<file path="config.mk">
export PLATFORM = asap7
export DESIGN_NAME = hs_sync_aligner
export DESIGN_NICKNAME = d
export VERILOG_FILES = /design/src/rtl/hs_sync_aligner.sv
export SDC_FILE = /design/constraint.sdc
export NUM_CORES = 1
export LEC_CHECK = 0
export BUFFER_PORTS_ARGS = -buffer_cell BUFx2_ASAP7_75t_R
export CAP_MARGIN = 20
export CORE_MARGIN = 1
export CORE_UTILIZATION = 60
export CORNER = BC
export CTS_CLUSTER_DIAMETER = 8
export DETAILED_ROUTE_END_ITERATION = 12
export HOLD_SLACK_MARGIN = 12.0
export PLACE_DENSITY = 0.89
export SLEW_MARGIN = 40
export SYNTH_ARGS = -nofsm -noshare
export SYNTH_HDL_FRONTEND = slang
export SYNTH_SLANG_ARGS = --single-unit
</file>
<file path="constraint.sdc">
# times in ps, capacitances in fF
create_clock -name RxByteClkHS -period 320 [get_ports RxByteClkHS]
set_input_delay 48 -clock RxByteClkHS [delete_from_list [all_inputs] [get_ports RxByteClkHS]]
set_output_delay 48 -clock RxByteClkHS [all_outputs]
set_load 0.5 [all_outputs]
</file>
<file path="src/rtl/hs_sync_aligner.sv">
// HS receive aligner: hunts for the zero preamble and sync character in the byte stream,
// then emits bit-aligned payload bytes at the offset where sync was found.
module hs_sync_aligner #(
   parameter logic [7:0]  SYNC_CHAR   = 8'h1D,
   parameter int unsigned ZERO_MIN    = 8,
   parameter int unsigned TIMEOUT_CYC = 16,
   parameter bit          ERR_TOL     = 1'b1
) (
   input  logic       RxByteClkHS,
   input  logic       Rst,
   input  logic       Enable,
   input  logic [7:0] DataHS,
   output logic       RxSyncHS,
   output logic [2:0] RxSyncPosition,
   output logic [7:0] RxDataHS,
   output logic       RxValidHS,
   output logic       ErrSotHS,
   output logic       ErrSotSyncHS
);

   localparam logic [15:0] ZeroMask    = 16'((32'd1 << ZERO_MIN) - 32'd1);
   localparam int          ZeroLast    = 16 - int'(ZERO_MIN);
   localparam logic [7:0]  TimeoutLast = 8'(TIMEOUT_CYC - 1);

   typedef enum logic [1:0] {StIdle, StHuntZero, StHuntSync, StLocked} state_e;

   state_e      state_q;
   logic [7:0]  prev_q;
   logic [7:0]  cnt_q;
   logic [7:0]  data_q;
   logic [2:0]  pos_q;
   logic        sync_q;
   logic        valid_q;
   logic        err_sot_q;
   logic        err_sync_q;

   logic [15:0] win;
   logic        zero_found;
   logic        exact_any;
   logic        err_any;
   logic [2:0]  exact_pos;
   logic [2:0]  err_pos;
   logic [7:0]  cand;
   logic [7:0]  diff;

   assign win = {DataHS, prev_q};

   always_comb begin
      zero_found = 1'b0;
      for (int j = 0; j <= ZeroLast; j++) begin
         if (((win >> j) & ZeroMask) == 16'h0000) zero_found = 1'b1;
      end
   end

   // Scan from the top offset down so the lowest matching offset is the one that sticks.
   always_comb begin
      exact_any = 1'b0;
      err_any   = 1'b0;
      exact_pos = 3'd0;
      err_pos   = 3'd0;
      cand      = 8'h00;
      diff      = 8'h00;
      for (int k = 7; k >= 0; k--) begin
         cand = win[k +: 8];
         diff = cand ^ SYNC_CHAR;
         if (diff == 8'h00) begin
            exact_any = 1'b1;
            exact_pos = 3'(k);
         end
         if ((diff != 8'h00) && ((diff & (diff - 8'd1)) == 8'h00)) begin
            err_any = 1'b1;
            err_pos = 3'(k);
         end
      end
   end

   always_ff @(posedge RxByteClkHS or posedge Rst) begin
      if (Rst) begin
         state_q    <= StIdle;
         prev_q     <= 8'hFF;
         cnt_q      <= 8'h00;
         data_q     <= 8'h00;
         pos_q      <= 3'd0;
         sync_q     <= 1'b0;
         valid_q    <= 1'b0;
         err_sot_q  <= 1'b0;
         err_sync_q <= 1'b0;
      end else begin
         sync_q     <= 1'b0;
         valid_q    <= 1'b0;
         err_sot_q  <= 1'b0;
         err_sync_q <= 1'b0;
         if (!Enable) begin
            state_q <= StIdle;
            cnt_q   <= 8'h00;
         end else begin
            prev_q <= DataHS;
            unique case (state_q)
               StIdle: state_q <= StHuntZero;
               StHuntZero: begin
                  if (zero_found) begin
                     state_q <= StHuntSync;
                     cnt_q   <= 8'h00;
                  end
               end
               StHuntSync: begin
                  if (exact_any || (ERR_TOL && err_any)) begin
                     state_q   <= StLocked;
                     sync_q    <= 1'b1;
                     err_sot_q <= ~exact_any;
                     pos_q     <= exact_any ? exact_pos : err_pos;
                     cnt_q     <= 8'h00;
                  end else if (cnt_q == TimeoutLast) begin
                     state_q    <= StHuntZero;
                     err_sync_q <= 1'b1;
                     cnt_q      <= 8'h00;
                  end else begin
                     cnt_q <= cnt_q + 8'd1;
                  end
               end
               StLocked: begin
                  data_q  <= win[pos_q +: 8];
                  valid_q <= 1'b1;
               end
               default: state_q <= StIdle;
            endcase
         end
      end
   end

   assign RxSyncHS       = sync_q;
   assign RxSyncPosition = pos_q;
   assign RxDataHS       = data_q;
   assign RxValidHS      = valid_q;
   assign ErrSotHS       = err_sot_q;
   assign ErrSotSyncHS   = err_sync_q;

endmodule

</file>
==> results.toml, run 1 <==
[outcome]
status = "finished clean"

[finish]
final_nets = 445
diodes = 0
final_cell_mix = "INVx1 (36), NAND2x1 (35), DFFASRHQNx1 (33), TIEHIx1 (33)"
areaGrowthSynthToFinish_pct = 10.84
drive_gt1_share_pct = 39.31
final_common_cell = "INVx1"
final_util_pct = 68.25

[worst_setup_path]
worstPathArrival_ps = 338
startpoint_type = "flip-flop"
path_class = "flip-flop to flip-flop"
crit_fanout = 9
cp-end-kind = "flip-flop"
cp.required_ps = 344

[synth]
synth_fa_ha_area_share_pct = 0.5639
ys_ff_latch = 33
yosysWarnings = 1
synth-simple-area-share_pct = 31.02
synth_top_cell_area_share_pct = 26.88
yosysTopAreaCell = "DFFASRHQNx1"
syn_area_um2 = 46.54
synth_comb_area_leader = "simple AND/OR/NAND/NOR gates"
yosys.cell_types.count = 47
seq_area_frac_synth_pct = 26.88
async_flop_share_pct = 100.0
synth_ff_type = "DFFASRHQNx1"
syn_avg_cell_area_um2 = 0.1241
synthCells = 375
synthTopCellsByArea = "DFFASRHQNx1 (27%), NAND2x1 (6.6%), OA211x2 (6.5%)"
synth_compound_area_share_pct = 26.54
synth-xor-area-share_pct = 3.446

[floorplan]
die_h_um = 10.81
fp.dieW_um = 10.81
coreArea_um2 = 75.58
num_rows = 32
ios = 26
die-area_um2 = 116.8
start_util_pct = 61.57

[global_route]
grt_pass1_vias = 3348
overflow = 0
track_usage_pct = 10.27
grt_max_degree = 24
grt_pass1_wl_um = 1531

[clock_network]
cts_setup_buffers = 0
clock_latency_ps = 38
clock-sinks = 33
clockBufferDepth = 2
cts_tree = "done"
h-tree-depth = 2
cts_resized = 0
numCtsBuffers = 5
cts_root_buffer = "BUFx2"
cts.clk_slew.worst_paths_ps = 25
cts.hold.buffers_added = 0

[timing]
hold_violations = 0
worstMarginPinSlew_ps = 155.3
max_freq_mhz = 3184
setup_viol = 0
fin_worst_skew_ps = 4.166
finalCritPeriodShare_pct = 98.16
rsz0062_at_grt = "no"
maxSlewHeadroom_pct = 51.46
slew_viol_final = 0
tns_ps = 0
fin_crit_ps = 314.1

[placement]
io_buffers = 25
place_congestion = 0.5663
dp_hpwl_um = 774.4

[route]
drtAntennaViolNets = 0
drcViolationCount = 0
vias = 3744
wl_m3_um = 513
via_per_inst = 7.503
detail_route.wl_per_cell_um = 1.908
drtPass1Iterations = 4
dr_wl_m4_um = 133
drt-m2-wl_um = 288
drt-total-wl_um = 952
dr.first_iter.drc_count = 131

[pwr]
vdd_drop_max_v = 0.005148
cellPowerDensity_nw_per_um2 = 14770
power_leakage_nw = 29.66

[worst_hold_path]
min_path_type = "input pin to flip-flop"

[flow_run]
drv_cap = 0
state kept, by name (all words and copies together) (netlist names):
register / count
ErrSotSyncHS: 1
RxValidHS: 1
state_q: 2
RxDataHS: 8
RxSyncHS: 1
cnt_q: 8
RxSyncPosition: 3
ErrSotHS: 1
cand: 8
cells by family (layout without fill, tap and decap cells):
logic type	Yosys count	after routing
buffers and inverters	73	101
DFF	33	33
xor gates and xnor gates	10	10
other	1	33
and+or+nand+nor	146	146
adders and majority gates	2	2
AOI/OAI and AO/OA	110	110
routing by layer:
layer / vias up / part of all wire, % / GRT usage, %
M1: 1416 / - / -
M2: 2000 / 30 / 21.55
M3: 306 / 54 / 23.11
M4: 22 / 14 / 2.852
M5: 0 / 1.8 / 1.963
M6: 0 / 0 / 0
M7: - / 0 / 0
final cells by class:
| cell class | count | area, um2 |
|---|---|---|
| Multi-Input combinational cell | 268 | 28.65 |
| Fill cell | 395 | 24.00 |
| Sequential cell | 33 | 12.51 |
| Timing Repair Buffer | 51 | 4.214 |
| Inverter | 42 | 1.983 |
| Tap cell | 64 | 1.866 |
| Tie cell | 33 | 1.443 |
| Clock buffer | 7 | 0.8311 |
| Clock inverter | 1 | 0.08748 |
synthesized netlist by cell type (5+ instances only):
library cell,instances
XOR2x2,6
NOR3x1,6
AND5x1,6
OA211x2,26
AO21x1,30
NOR2x1,15
INVx1,36
NAND2x1,35
DFFASRHQNx1,33
OR2x2,8
AND4x2,5
AND2x2,16
OR4x1,5
BUFx6f,9
AND4x1,9
AOI21x1,7
AND3x1,10
OR3x1,11
OAI21x1,7
OA21x2,19
BUFx2,14
worst max-delay path, cell delays in order, from the launching register on:
cell	delay, ps
DFFASRHQNx1	51
BUFx3	25
NOR2x1	17
AND4x1	21
AO22x1	25
OR5x1	35
OR5x1	41
OR3x2	32
OAI21x1	22
AND3x2	26
path summary, 6_finish.rpt:
path,cells after the start,to,startpoint,slack (ps)
setup reg to reg,9,cnt_q[6]$_DFFE_PP0P_,cand[6]$_DFFE_PP1P_,6
min in group asynchronous,2,cnt_q[5]$_DFFE_PP0P_,Rst,42
setup / recovery,9,cnt_q[6]$_DFFE_PP0P_,cand[6]$_DFFE_PP1P_,6
hold reg to reg,1,RxDataHS[3]$_DFFE_PP0P_,RxDataHS[3]$_DFFE_PP0P_,40
hold / removal,2,cand[7]$_DFFE_PP1P_,DataHS[7],23
max in group asynchronous,3,RxValidHS$_DFF_PP0_,Rst,203
report_power, final:
| part | internal, mW | switching [mW] |
|---|---|---|
| Sequential | 0.178 | 0.0541 |
| Combinational | 0.216 | 0.195 |
| Clock | 0.0650 | 0.0539 |
| Total | 0.459 | 0.303 |
stage by stage:
step	power (mW)	setup slack, ps	instance area (um2)	instances	hold slack, ps
after floorplan	0.5882	20.49	47.94	407	38.04
after global placement	0.6396	10.35	50.67	491	39.21
after detailed placement	0.6464	6.438	50.67	491	40.00
after CTS	0.7619	9.520	51.58	499	23.14
after global routing	0.7881	0.1015	51.58	499	21.07
final	0.7620	5.903	51.58	499	23.25
(Power assumes the default switching activity.)
==> run 2: changes to the inputs <==
--- a/config.mk
+++ b/config.mk
@@ -7,9 +7,11 @@
 export LEC_CHECK = 0
 export BUFFER_PORTS_ARGS = -buffer_cell BUFx2_ASAP7_75t_R
 export CAP_MARGIN = 20
+export CORE_ASPECT_RATIO = 2
 export CORE_MARGIN = 1
 export CORE_UTILIZATION = 60
 export CORNER = BC
+export CTS_BUF_LIST = BUFx16f_ASAP7_75t_R
 export CTS_CLUSTER_DIAMETER = 8
 export DETAILED_ROUTE_END_ITERATION = 12
 export HOLD_SLACK_MARGIN = 12.0
==> run 2 against run 1 <==
  * Count of clock-buffer cells in the layout fell by 2
  * Largest power group unchanged
  * Clock skew down 2.1 ps
  * First-iteration DRC count fell by 31%
  * Highest routed layer unchanged
  * Largest cell class unchanged
==> results.toml, run 2 (synthesis gave the netlist of run 1 again) <==
[timing]
worstMarginPinSlew_ps = 160.7
hold_violations = 0
setup_slack_ps = 10.88
slew_viol_final = 0
max_freq_mhz = 3235
fin_worst_skew_ps = 2.107
setup_viol = 0
tns_ps = 0
maxSlewHeadroom_pct = 49.79
fin_crit_ps = 309.1
rsz0062_at_grt = "no"
finalCritPeriodShare_pct = 96.60

[floorplan]
num_rows = 45
die-area_um2 = 118.9
start_util_pct = 62.22
ios = 26
fp.dieW_um = 8.227
coreArea_um2 = 74.80
die_h_um = 14.45

[worst_setup_path]
path_class = "flip-flop to flip-flop"
r2r_slack_ps = 11
cp-end-kind = "flip-flop"
crit_fanout = 19
startpoint_type = "flip-flop"
cp.required_ps = 337
r2r-end = "cnt_q[1]$_DFFE_PP0P_"
worstPathArrival_ps = 326
ff2ff_path_depth = 9
r2r-start = "cand[5]$_DFFE_PP1P_"

[clock_network]
cts_resized = 0
numCtsBuffers = 5
cts.clk_slew.worst_paths_ps = 8
h-tree-depth = 2
cts.hold.buffers_added = 0
cts_tree = "done"
cts_root_buffer = "BUFx16f"
cts_setup_buffers = 0
clock_latency_ps = 32
clock-sinks = 33
clockBufferDepth = 2

[route]
drt-total-wl_um = 1015
drtPass1Iterations = 4
detail_route.wl_per_cell_um = 1.937
drcViolationCount = 0
dr.first_iter.drc_count = 91
drtAntennaViolNets = 0
vias = 3769
via_per_inst = 7.193

[placement]
dp_hpwl_um = 807.3
io_buffers = 25
place_worst_setup_slack_ps = 7.163
place_congestion = 0.6372

[global_route]
track_usage_pct = 10.70
grt_max_degree = 24
grt_pass1_vias = 3435
grt_pass1_wl_um = 1617
overflow = 0

[outcome]
status = "finished clean"

[worst_hold_path]
min_path_type = "input pin to flip-flop"
hold_path_end = "cand[7]$_DFFE_PP1P_"
worstHoldStart = "DataHS[7]"
hold_depth = 2

[pwr]
vdd_drop_max_v = 0.004621
cellPowerDensity_nw_per_um2 = 16120
power_leakage_nw = 30.76

[finish]
final_cell_mix = "INVx1 (37), NAND2x1 (35), DFFASRHQNx1 (33), TIEHIx1 (33), AO21x1 (30)"
diodes = 0
areaGrowthSynthToFinish_pct = 14.60
final_common_cell = "INVx1"
drive_gt1_share_pct = 38.94
final_nets = 444

[flow_run]
drv_cap = 0
-- run 2: cell types whose count changed in the layout (fill, tap and decap cells not counted), sizes merged --
cell	delta
INV	+2
BUF	-3
-- run 2: layout make-up --
type	instances	area, um2
clock buffers	5	1.604
inverters	42	1.983
repair buffers	50	4.359
tie cells	33	1.443
clock inverters	3	0.1604
multi-input cells	268	28.65
fillers	418	21.46
well taps	90	2.624
flip-flops and latches	33	12.51
-- run 2: power breakdown --
part	internal, mW	total [mW]	switching (mW)
Sequential	0.180	0.229	0.0494
Combinational	0.214	0.416	0.202
Clock	0.144	0.215	0.0701
-- run 2: through the flow --
stage | hold slack, ps | power (mW) | util, % | instances | instance area [um2]
after global routing | 30.91 | 0.8861 | 71.31 | 524 | 53.33
final | 31.99 | 0.8597 | 71.31 | 524 | 53.33
after CTS | 31.45 | 0.8593 | 71.31 | 524 | 53.33
after floorplan | 38.04 | 0.5882 | - | 407 | 47.94
after global placement | 39.14 | 0.6377 | 68.95 | 516 | 51.57
after detailed placement | 39.50 | 0.6436 | 68.95 | 516 | 51.57
-- run 2: how the worst max path moves through the flow --
stage,start,to,depth (start not counted)
4_1_cts,cand[5]$_DFFE_PP1P_,cnt_q[1]$_DFFE_PP0P_,9
5_1_grt,cand[7]$_DFFE_PP1P_,cnt_q[1]$_DFFE_PP0P_,9
3_3_place_gp,DataHS[1],cnt_q[7]$_DFFE_PP0P_,9
6_report,cand[5]$_DFFE_PP1P_,cnt_q[1]$_DFFE_PP0P_,9
2_1_floorplan,cand[6]$_DFFE_PP1P_,cnt_q[1]$_DFFE_PP0P_,9
3_5_place_dp,DataHS[2],cnt_q[1]$_DFFE_PP0P_,9
-- run 2: routing by layer --
metal  routed length, um  track usage (%)  up-vias
M1                     -                -     1414
M2                   277            17.92     2080
M3                   606            26.66      230
M4                    75            1.752       45
M5                    55            4.596        0
M6                     0                0        0
M7                     0                0        -
-- run 2: worst max-delay path, stage by stage (launching register included) --
cell and delay (ps):
DFFASRHQNx1 41, BUFx6f 20, AO21x1 23, OA211x2 27, OA211x2 25, OA31x2 25
OR5x1 41, OR3x2 32, OAI21x1 22, AND3x2 27
